[src/rtl/axis_packet_checksum_pkg.sv]
// ============================================================================
// axis_packet_checksum_pkg : FSM encoding and byte-mask helper for stream stages
// Revision : 1.0
// ============================================================================
`default_nettype none

package axis_packet_checksum_pkg;

  typedef enum logic [1:0] {
    ST_ACCUM    = 2'd0,
    ST_SEND_SUM = 2'd1,
    ST_SEND_CNT = 2'd2
  } state_e;

  // Apply a single strobe bit to one byte lane.
  function automatic logic [7:0] byte_mask(input logic [7:0] data, input logic strb);
    return strb ? data : 8'h00;
  endfunction

endpackage

`default_nettype wire

[src/rtl/axis_packet_checksum.sv]
// ============================================================================
// axis_packet_checksum : per-packet wrapping checksum + beat count, as 2-beat summary
// Revision : 1.0
// ============================================================================
`default_nettype none

module axis_packet_checksum
  import axis_packet_checksum_pkg::*;
#(
  parameter int DATA_WIDTH = 32,
  parameter int CNT_WIDTH  = 12
) (
  input  logic                    axis_aclk,
  input  logic                    axis_aresetn,
  input  logic [DATA_WIDTH-1:0]   s03_axis_tdata,
  input  logic [DATA_WIDTH/8-1:0] s03_axis_tstrb,
  input  logic                    s03_axis_tvalid,
  input  logic                    s03_axis_tlast,
  output logic                    s03_axis_tready,
  output logic [DATA_WIDTH-1:0]   m03_axis_tdata,
  output logic [DATA_WIDTH/8-1:0] m03_axis_tstrb,
  output logic                    m03_axis_tvalid,
  output logic                    m03_axis_tlast,
  input  logic                    m03_axis_tready
);

  localparam int C_STRB_W = DATA_WIDTH / 8;

  if (CNT_WIDTH > DATA_WIDTH) begin : g_bad_cnt_width
    $error("axis_packet_checksum: CNT_WIDTH must not exceed DATA_WIDTH");
  end
  if ((DATA_WIDTH % 8) != 0) begin : g_bad_data_width
    $error("axis_packet_checksum: DATA_WIDTH must be a multiple of 8");
  end

  state_e                  state_q, state_d;
  logic [DATA_WIDTH-1:0]   sum_q, sum_d;
  logic [CNT_WIDTH-1:0]    cnt_q, cnt_d;
  logic [CNT_WIDTH-1:0]    final_cnt_q, final_cnt_d;
  logic                    s_ready_q, s_ready_d;
  logic                    m_valid_q, m_valid_d;
  logic                    m_last_q, m_last_d;
  logic [DATA_WIDTH-1:0]   m_data_q, m_data_d;
  logic [C_STRB_W-1:0]     m_strb_q, m_strb_d;

  logic [DATA_WIDTH-1:0]   masked_word;
  logic [DATA_WIDTH-1:0]   sum_next;
  logic [CNT_WIDTH-1:0]    cnt_next;
  logic [DATA_WIDTH-1:0]   cnt_ext;
  logic                    accept;

  always_comb begin
    masked_word = '0;
    for (int i = 0; i < C_STRB_W; i++) begin
      masked_word[8*i +: 8] = byte_mask(s03_axis_tdata[8*i +: 8], s03_axis_tstrb[i]);
    end
  end

  assign accept   = s03_axis_tvalid & s_ready_q;
  assign sum_next = sum_q + masked_word;
  assign cnt_next = (&cnt_q) ? cnt_q : cnt_q + CNT_WIDTH'(1);

  always_comb begin
    cnt_ext = '0;
    cnt_ext[CNT_WIDTH-1:0] = final_cnt_q;
  end

  always_comb begin
    state_d     = state_q;
    sum_d       = sum_q;
    cnt_d       = cnt_q;
    final_cnt_d = final_cnt_q;
    s_ready_d   = s_ready_q;
    m_valid_d   = m_valid_q;
    m_last_d    = m_last_q;
    m_data_d    = m_data_q;
    m_strb_d    = m_strb_q;

    case (state_q)
      ST_ACCUM: begin
        s_ready_d = 1'b1;
        if (accept) begin
          if (s03_axis_tlast) begin
            // Final totals include the tlast beat; accumulators restart for the next packet.
            sum_d       = '0;
            cnt_d       = '0;
            final_cnt_d = cnt_next;
            m_data_d    = sum_next;
            m_valid_d   = 1'b1;
            m_last_d    = 1'b0;
            m_strb_d    = '1;
            s_ready_d   = 1'b0;
            state_d     = ST_SEND_SUM;
          end else begin
            sum_d = sum_next;
            cnt_d = cnt_next;
          end
        end
      end
      ST_SEND_SUM: begin
        s_ready_d = 1'b0;
        if (m03_axis_tready) begin
          m_data_d = cnt_ext;
          m_last_d = 1'b1;
          state_d  = ST_SEND_CNT;
        end
      end
      ST_SEND_CNT: begin
        s_ready_d = 1'b0;
        if (m03_axis_tready) begin
          m_valid_d = 1'b0;
          m_last_d  = 1'b0;
          m_data_d  = '0;
          m_strb_d  = '0;
          s_ready_d = 1'b1;
          state_d   = ST_ACCUM;
        end
      end
      default: begin
        state_d   = ST_ACCUM;
        sum_d     = '0;
        cnt_d     = '0;
        s_ready_d = 1'b0;
        m_valid_d = 1'b0;
        m_last_d  = 1'b0;
        m_data_d  = '0;
        m_strb_d  = '0;
      end
    endcase
  end

  always_ff @(posedge axis_aclk) begin
    if (!axis_aresetn) begin
      state_q     <= ST_ACCUM;
      sum_q       <= '0;
      cnt_q       <= '0;
      final_cnt_q <= '0;
      s_ready_q   <= 1'b0;
      m_valid_q   <= 1'b0;
      m_last_q    <= 1'b0;
      m_data_q    <= '0;
      m_strb_q    <= '0;
    end else begin
      state_q     <= state_d;
      sum_q       <= sum_d;
      cnt_q       <= cnt_d;
      final_cnt_q <= final_cnt_d;
      s_ready_q   <= s_ready_d;
      m_valid_q   <= m_valid_d;
      m_last_q    <= m_last_d;
      m_data_q    <= m_data_d;
      m_strb_q    <= m_strb_d;
    end
  end

  assign s03_axis_tready = s_ready_q;
  assign m03_axis_tvalid = m_valid_q;
  assign m03_axis_tlast  = m_last_q;
  assign m03_axis_tdata  = m_data_q;
  assign m03_axis_tstrb  = m_strb_q;

endmodule

`default_nettype wire

[config.mk]
export PLATFORM = ihp-sg13g2
export DESIGN_NAME = axis_packet_checksum
export DESIGN_NICKNAME = d
export VERILOG_FILES = /design/src/rtl/axis_packet_checksum_pkg.sv /design/src/rtl/axis_packet_checksum.sv
export SDC_FILE = /design/constraint.sdc
export NUM_CORES = 1
export LEC_CHECK = 0
export ABC_CLOCK_PERIOD_IN_PS = 5050
export BUFFER_PORTS_ARGS = -buffer_cell sg13g2_buf_2
export CAP_MARGIN = 10
export CORE_MARGIN = 25
export CORE_UTILIZATION = 55
export CTS_CLUSTER_SIZE = 7
export DETAILED_ROUTE_END_ITERATION = 8
export PLACE_DENSITY = 0.88
export SYNTH_ARGS = -nofsm -noshare
export SYNTH_HDL_FRONTEND = slang
export SYNTH_SLANG_ARGS = --single-unit
[constraint.sdc]
create_clock -name axis_aclk -period 5.05 [get_ports axis_aclk]
set_clock_uncertainty 0.15 [all_clocks]
set_input_delay 0.2525 -clock axis_aclk [delete_from_list [all_inputs] [get_ports axis_aclk]]
set_output_delay 0.2525 -clock axis_aclk [all_outputs]
set_load 0.03 [all_outputs]
---- Yosys cells after proc, flatten, opt, wreduce, memory -nomap -nowiden ----
Index checks and enable logic that the tools add are counted.
operators by class
  $add $sub $neg .......................... 2
  mux-type cells .......................... 37
  bitwise logic cells ..................... 3
  equality and inequality tests ........... 6
  reduce and logical (&&, ||, !) cells .... 7
operators by type and width
  cell                                           count
  2-to-1 mux 32 bit                              6
  case mux 32 bit (3 select lines)               1
  case mux 32 bit (2 select lines)               1
  2-to-1 mux 12 bit                              3
  adder 32 bit                                   1
  2-to-1 mux 8 bit                               4
  case mux 12 bit (2 select lines)               1
  adder 12 x 1 -> 12 bit, second input constant  1
  2-to-1 mux 4 bit                               3
  case mux 4 bit (3 select lines)                1
  AND reduction 12 bit                           1
  2-to-1 mux 1 bit                               9
  2-to-1 mux 2 bit                               4
  != test 2 bit, second input constant           4
  AND reduction 4 bit                            2
  case mux 1 bit (3 select lines)                2
  case mux 2 bit (3 select lines)                1
  AND reduction 3 bit                            1
  == test 2 x 1 -> 1 bit, second input constant  1
  == test 2 bit, second input constant           1
  logical NOT 2 bit                              1
  NOT 1 bit                                      2
  case mux 1 bit (2 select lines)                1
  AND reduction 2 bit                            1
  2 further kinds                                2
storage, ports and cells
  input bits .............................. 41
  flip-flop bits (word level) ............. 97

---- Longest topological paths before layout ----
Gate-level depths: netlist of the first run.
  depth after elaboration ................. 5
  depth in mapped cells ................... 16
  mapped depth without buffers ............ 12

---- Worst setup path after synthesis of the first run ----
No wires, ideal clock.
  kind .................................... input to register
  from .................................... in s03_axis_tstrb[1]
  to ...................................... reg m_data_q[26], in the netlist m03_axis_tdata[26]
  path buffers ............................ 3
  data required time ...................... 4779 ps
  data arrival time ....................... 1937 ps
  setup slack ............................. 2842 ps
  stages .................................. 15
  cell sequence ........................... buf_16 > and2_2 > buf_8 > xnor2_1 > or4_2 > or4_1 > nand4_1 > a221oi_1 > buf_4 > a21o_2 > a21oi_1 > o21ai_1 > a221oi_1 > nand4_1 > nand3_1
between the ends
  word-level cells in the longest chain between the ends .. 5
ends and longest elaborated chain
  element                           line                            text
  start, declared                   axis_packet_checksum.sv:16      input logic [DATA_WIDTH/8-1:0] s03_axis_tstrb,
  2-to-1 mux 8 bit                  axis_packet_checksum_pkg.sv:17  return strb ? data : 8'h00;
  adder 32 bit                      axis_packet_checksum.sv:60      assign sum_next = sum_q + masked_word;
  2-to-1 mux 32 bit                 axis_packet_checksum.sv:83      if (s03_axis_tlast) begin
  2-to-1 mux 32 bit                 axis_packet_checksum.sv:82      if (accept) begin
  case mux 32 bit (3 select lines)  axis_packet_checksum.sv:79      case (state_q)
  end signal, assigned              axis_packet_checksum.sv:151     m_data_q <= m_data_d;
  end, declared                     axis_packet_checksum.sv:43      logic [DATA_WIDTH-1:0] m_data_q, m_data_d;
No other way between the ends. The select of a mux whose other input is x is not followed.
A chain may end at the register's enable or synchronous reset.

---- Final worst setup path of the first run ----
  from .................................... reg sum_q[14]
  to ...................................... reg sum_q[30]
between the ends
  word-level cells in the longest chain between the ends .. 4
ends and longest elaborated chain
  element                           line                         text
  start, declared                   axis_packet_checksum.sv:37   logic [DATA_WIDTH-1:0] sum_q, sum_d;
  start signal, assigned            axis_packet_checksum.sv:145  sum_q <= sum_d;
  adder 32 bit                      axis_packet_checksum.sv:60
  2-to-1 mux 32 bit                 axis_packet_checksum.sv:83
  2-to-1 mux 32 bit                 axis_packet_checksum.sv:82
  case mux 32 bit (2 select lines)  axis_packet_checksum.sv:79
No other way between the ends. The select of a mux whose other input is x is not followed.

==> flow_metrics.tcl, run 1 <==
set metrics [dict create \
    status "complete, but fails checks" \
    violations "fanout limit" \
    synth-warning-count 1 \
    syn-cell-area_mm2 0.0122 \
    clk_latency_ns 0.30 \
    cts_buffers 17 \
    synthCells 908 \
    die_h_um 199 \
    syn_avg_cell_area_um2 13.4 \
    grt_pass1_vias 6586 \
    dieArea_mm2 0.0396 \
    endpoint_kind "flop" \
    fp-row-count 39 \
    drc 0 \
    gr-usage-metal3 0.132 \
    critical_path_class "reg -> reg" \
    finalCritPeriodShare 0.585 \
    core_region_area_mm2 0.0219 \
    tritoncts "done" \
    min_period_ns 2.95 \
    ys_ff_latch 92 \
    taps 0 \
    io_pins 80 \
    drt_wl_total_um 25800 \
    postCtsSetupRepairBufs 0 \
    setup_viol 0 \
    top_usage_layer "Metal2" \
    fmax_mhz 339 \
    cp.arrival_ns 2.98 \
    grt_pass1_wl_um 41400 \
    grt_usage 0.0882 \
    cts.sinks 92 \
    crit_path_start_kind "flop" \
    htreeDepth 4 \
    vias_per_cell 6.19 \
    clockBufferDepth 2 \
    cts_resized 0 \
    metal2_usage 0.230 \
    grt_overflow 0 \
    io_buffers 79 \
    leakagePower_nw 560 \
    antenna_found_initial 0 \
    synth_cell_types 41 \
    utilization 0.640 \
    clkTransAtPathRegs_ns 0.03 \
    worst_pin_slew_ns 0.593 \
    num_vias 6612 \
    ant_nets 0 \
    cts_root_buf "buf_8" \
    post_drt_wl_per_cell_um 24.2 \
    grt_max_degree 17 \
    hold_buffers 0 \
    netlist.area_leader.share 0.369 \
    dp_hpwl_um 20400 \
    start_util 0.558 \
    critPathRequiredTime_ns 5.08 \
    critPathMaxFanout 8 \
    grtUsagemetal4 0.00192 \
    irDropWorstVdd_uv 4010 \
    layout-drive-gt1-share 0.105 \
    p_per_area_mw_per_mm2 137 \
    diodes 0 \
    drv_fanout 1 \
    synthTopCellsByArea "dfrbpq_1 37%, a21oi_1 6.8%, nor2_1 6.1%" \
    finalHoldViolCount 0 \
    hp-class "in -> reg" \
    setup_tns_ns 0 \
    rsz0062_at_grt "no" \
    dr.pass1.iters 5 \
    drv_slew 0 \
    seq_area_frac_synth 0.369 \
    relSlewSlack 0.764 \
    max_cap_viol_count 0 \
    dieWidth_um 199 \
    gp_congestion 0.518 \
    fin_nets 1107 \
    synthToLayoutAreaGrowth_pct 14.6 \
    yosysTopAreaCell "dfrbpq_1" \
    drt_iter0_drc 585 \
]
-- synth_stat cells (all sizes together) --
| master | n |
|---|---|
| nor3 | 25 |
| a21o | 13 |
| a21oi | 97 |
| nand3b | 9 |
| nand3 | 40 |
| inv | 35 |
| nor2 | 103 |
| o21ai | 68 |
| nand2b | 13 |
| or4 | 4 |
| mux2 | 7 |
| xnor2 | 28 |
| and4 | 3 |
| a221oi | 19 |
| nand2 | 99 |
| xor2 | 26 |
| and2 | 37 |
| tiehi | 1 |
| or2 | 12 |
| a22oi | 55 |
| nor2b | 6 |
| dfrbpq | 92 |
| or3 | 4 |
| nor4 | 5 |
| and3 | 8 |
| buf | 89 |
| nand4 | 10 |
-- final cells by class --
class	count	area (um^2)
multi-input combinational	691	6720
clock inverter	4	21.8
timing repair buffer	137	1140
inverter	35	191
fill	1162	7870
clock buffer	17	749
tie	92	668
sequential	92	4510
-- registers in the layout, summed over array words and instances, names as in the netlist --
| name | count |
|---|---|
| state_q | 2 |
| final_cnt_q | 12 |
| m03_axis_tdata | 32 |
| s03_axis_tready | 1 |
| m03_axis_tstrb | 1 |
| cnt_q | 12 |
| sum_q | 32 |
-- layer usage --
metal / vias to the layer above / share of wire / routed length [um]
Metal1: 3417 / - / -
Metal2: 2951 / 0.52 / 13300
Metal3: 242 / 0.43 / 11000
Metal4: 2 / 0.056 / 1460
Metal5: - / 0.0011 / 28
-- worst paths after layout --
path | from | endpoint | slack, ns | cells past startpoint
worst min register to register | m03_axis_tdata[31]$_SDFFE_PN0P_ | m03_axis_tdata[31]$_SDFFE_PN0P_ | 0.14 | 2
worst min-delay path | axis_aresetn | sum_q[30]$_SDFFE_PN0P_ | 0.03 | 3
worst max register to register | sum_q[14]$_SDFFE_PN0P_ | sum_q[30]$_SDFFE_PN0P_ | 2.10 | 12
worst max-delay path | sum_q[14]$_SDFFE_PN0P_ | sum_q[30]$_SDFFE_PN0P_ | 2.10 | 12
-- cell usage in the layout (no fill, tap or decap), types with 9 or more instances in the layout --
master	instances
o21ai_1	68
nand2_1	98
a221oi_1	19
buf_1	58
xnor2_1	28
buf_2	79
nand4_1	10
tiehi	92
a21oi_1	92
a22oi_1	55
or2_1	12
nor2_1	102
and2_1	35
buf_16	16
xor2_1	26
nand3b_1	9
a21o_1	12
dfrbpq_1	92
nor3_1	24
nand3_1	40
nand2b_1	12
inv_1	39
-- where the power goes --
group / switching (mW) / internal, mW / total [mW]
Combinational: 0.124 / 0.0632 / 0.187
Sequential: 0.0132 / 1.02 / 1.03
Clock: 0.222 / 0.476 / 0.699
-- logic make-up after synthesis --
| family | Yosys count | synth area share |
|---|---|---|
| AOI/OAI and AO/OA | 252 | 0.210 |
| xor gates and xnor gates | 54 | 0.0642 |
| buffers and inverters | 124 | 0.0797 |
| DFF | 92 | 0.369 |
| muxes | 7 | 0.0104 |
| other | 1 | 0.000595 |
| and+or+nand+nor | 378 | 0.266 |
-- metrics by stage --
step	worst slack (ns)	instances	total power [mW]	hold WS [ns]	area, um^2
floorplan	2.84	999	1.17	0.134	12900
detailed placement	2.05	1047	1.22	0.137	13200
CTS	2.15	1068	1.92	0.00990	14000
finish	2.10	1068	1.92	0.0323	14000
global route	1.92	1068	1.98	0.0152	14000
global placement	2.25	1047	1.22	0.135	13200
-- worst max-delay path, cell delays in order (launching register included) --
cell	delay [ns]
dfrbpq_1	0.21
nor2_1	0.11
a221oi_1	0.13
a221oi_1	0.47
nand3b_1	0.18
a21oi_1	0.08
a221oi_1	0.49
a21oi_2	0.22
nand2_2	0.09
nand3_1	0.19
a221oi_1	0.26
mux2_1	0.21
nand2_1	0.03
Power figures use the tool's default switching activity.
==> run 2, diff against run 1 <==
Settings changed: ABC_CLOCK_PERIOD_IN_PS 5050 to 2800.
Clock period 5.05 ns to 2.8 ns, I/O delays scaled along.
==> run 2 against run 1 <==
Sequential share of layout area is 0.24 points lower. Die area stayed put. Clock power is 80% higher. First-iteration DRC count is 9.7% lower. Critical path depth is 1 higher. Wire length is 0.43% higher. Largest cell class unchanged. Non-clock buffer count is 9 higher. Cell area is 0.74% higher. Flip-flop and latch count stayed put. Cell count is 0.84% higher. Via count is 2.6% higher. The flow still finishes with violations (fanout limit).
==> flow_metrics.tcl, run 2 (synthesized netlist as in run 1, its figures left out) <==
set metrics [dict create \
    crit_family "compound AO/OA/AOI/OAI gates" \
    layout-drive-gt1-share 0.105 \
    critical_path_class "reg -> reg" \
    die_h_um 199 \
    critPathMaxFanout 6 \
    grt_pass1_wl_um 41300 \
    dieArea_mm2 0.0396 \
    irDropWorstVdd_uv 4460 \
    cts.sinks 92 \
    utilization 0.645 \
    antenna_found_initial 0 \
    synthToLayoutAreaGrowth_pct 15.5 \
    setup_viol 0 \
    leakagePower_nw 565 \
    post_drt_wl_per_cell_um 24.1 \
    p_per_area_mw_per_mm2 246 \
    drc 0 \
    dieWidth_um 199 \
    final_cell_mix "102 x nor2_1, 98 x nand2_1, 92 x a21oi_1, 92 x dfrbpq_1, 92 x tiehi" \
    fin_nets 1116 \
    drt_iter0_drc 528 \
    drt_wl_total_um 26000 \
    vias_per_cell 6.30 \
    clk_latency_ns 0.30 \
    worst-path-buf-inv 1 \
    fp-row-count 39 \
    dr.pass1.iters 5 \
    cp_slowest_cell "a221oi_1" \
    fmax_mhz 384 \
    clockBufferDepth 2 \
    io_pins 80 \
    holdWs_ns 0.0817 \
    drv_fanout 1 \
    grt_max_degree 17 \
    max_stage_delay_ns 0.27 \
    crit_path_start_kind "flop" \
    relSlewSlack 0.810 \
    clkTransAtPathRegs_ns 0.03 \
    setup_tns_ns 0 \
    finalCritPeriodShare 0.929 \
    critPathRequiredTime_ns 2.83 \
    postCtsSetupRepairBufs 0 \
    min_period_ns 2.60 \
    start_util 0.558 \
    grt_usage 0.0886 \
    gp_congestion 0.522 \
    cts_buffers 17 \
    drv_slew 0 \
    io_buffers 79 \
    taps 0 \
    ant_nets 0 \
    grt_overflow 0 \
    diodes 0 \
    endpoint_kind "flop" \
    crit_top_cell "a221oi_1" \
    dp_hpwl_um 20500 \
    cp.arrival_ns 2.63 \
    hp-class "in -> reg" \
    grt_pass1_vias 6571 \
    rsz0062_at_grt "no" \
    core_region_area_mm2 0.0219 \
    status "complete, but fails checks" \
    path_cells "a22oi_1, a221oi_1, a21oi_2, or4_1, nand4_1, a221oi_1, buf_1, a21oi_2, nand2_2, nand3_1, a221oi_1, mux2_1, nand2_1" \
    tritoncts "done" \
    mostFrequentLayoutCell "nor2_1" \
    cts_root_buf "buf_8" \
    max_cap_viol_count 0 \
    num_vias 6781 \
    finalHoldViolCount 0 \
    htreeDepth 4 \
    worst_pin_slew_ns 0.478 \
    violations "fanout limit" \
]
==> run 2: final timing paths <==
check,from,endpoint,slack [ns],cells after the start
max,sum_q[2]$_SDFFE_PN0P_,sum_q[30]$_SDFFE_PN0P_,0.20,13
min,s03_axis_tdata[0],sum_q[0]$_SDFFE_PN0P_,0.08,6
max reg2reg,sum_q[2]$_SDFFE_PN0P_,sum_q[30]$_SDFFE_PN0P_,0.20,13
min reg2reg,m03_axis_tdata[12]$_SDFFE_PN0P_,m03_axis_tdata[12]$_SDFFE_PN0P_,0.15,2
==> run 2: timing repair <==
action / CTS / global route
endpoints found under the hold margin: 6 / 0
hold buffers: 4 / 0
gates resized for setup: 0 / 0
==> run 2: worst reg2reg max path: stages, from the launching register on <==
cell	delay, ns
dfrbpq_1	0.22
a22oi_1	0.10
a221oi_1	0.18
a21oi_2	0.14
or4_1	0.14
nand4_1	0.17
a221oi_1	0.20
buf_1	0.22
a21oi_2	0.16
nand2_2	0.08
nand3_1	0.21
a221oi_1	0.27
mux2_1	0.21
nand2_1	0.03
==> run 2: metrics by stage <==
stage	area, um^2	power, mW	std cells	worst slack (ns)
after global placement	13300	2.20	1052	0.330
after global routing	14100	3.57	1077	0.0498
after floorplan	12900	2.10	999	0.684
after detailed placement	13300	2.21	1052	0.186
after CTS	14100	3.47	1077	0.276
final	14100	3.46	1077	0.198
==> run 2: power breakdown <==
group | switching [mW] | internal, mW
registers | 0.0243 | 1.83
clock network | 0.404 | 0.859
logic | 0.225 | 0.118
==> run 2: cell type report <==
cell class,count,area [um^2]
Clock buffer,17,749
Inverter,35,191
Clock inverter,4,21.8
Fill cell,1112,7770
Timing Repair Buffer,146,1240
Sequential cell,92,4510
Tie cell,92,668
Multi-Input combinational cell,691,6720
==> run 2: per-layer routing <==
metal | vias to the layer above | wire, um | global-route usage
Metal1 | 3449 | - | -
Metal2 | 3038 | 13500 | 0.227
Metal3 | 288 | 11000 | 0.134
Metal4 | 6 | 1520 | 0.00394
Metal5 | - | 11 | 0
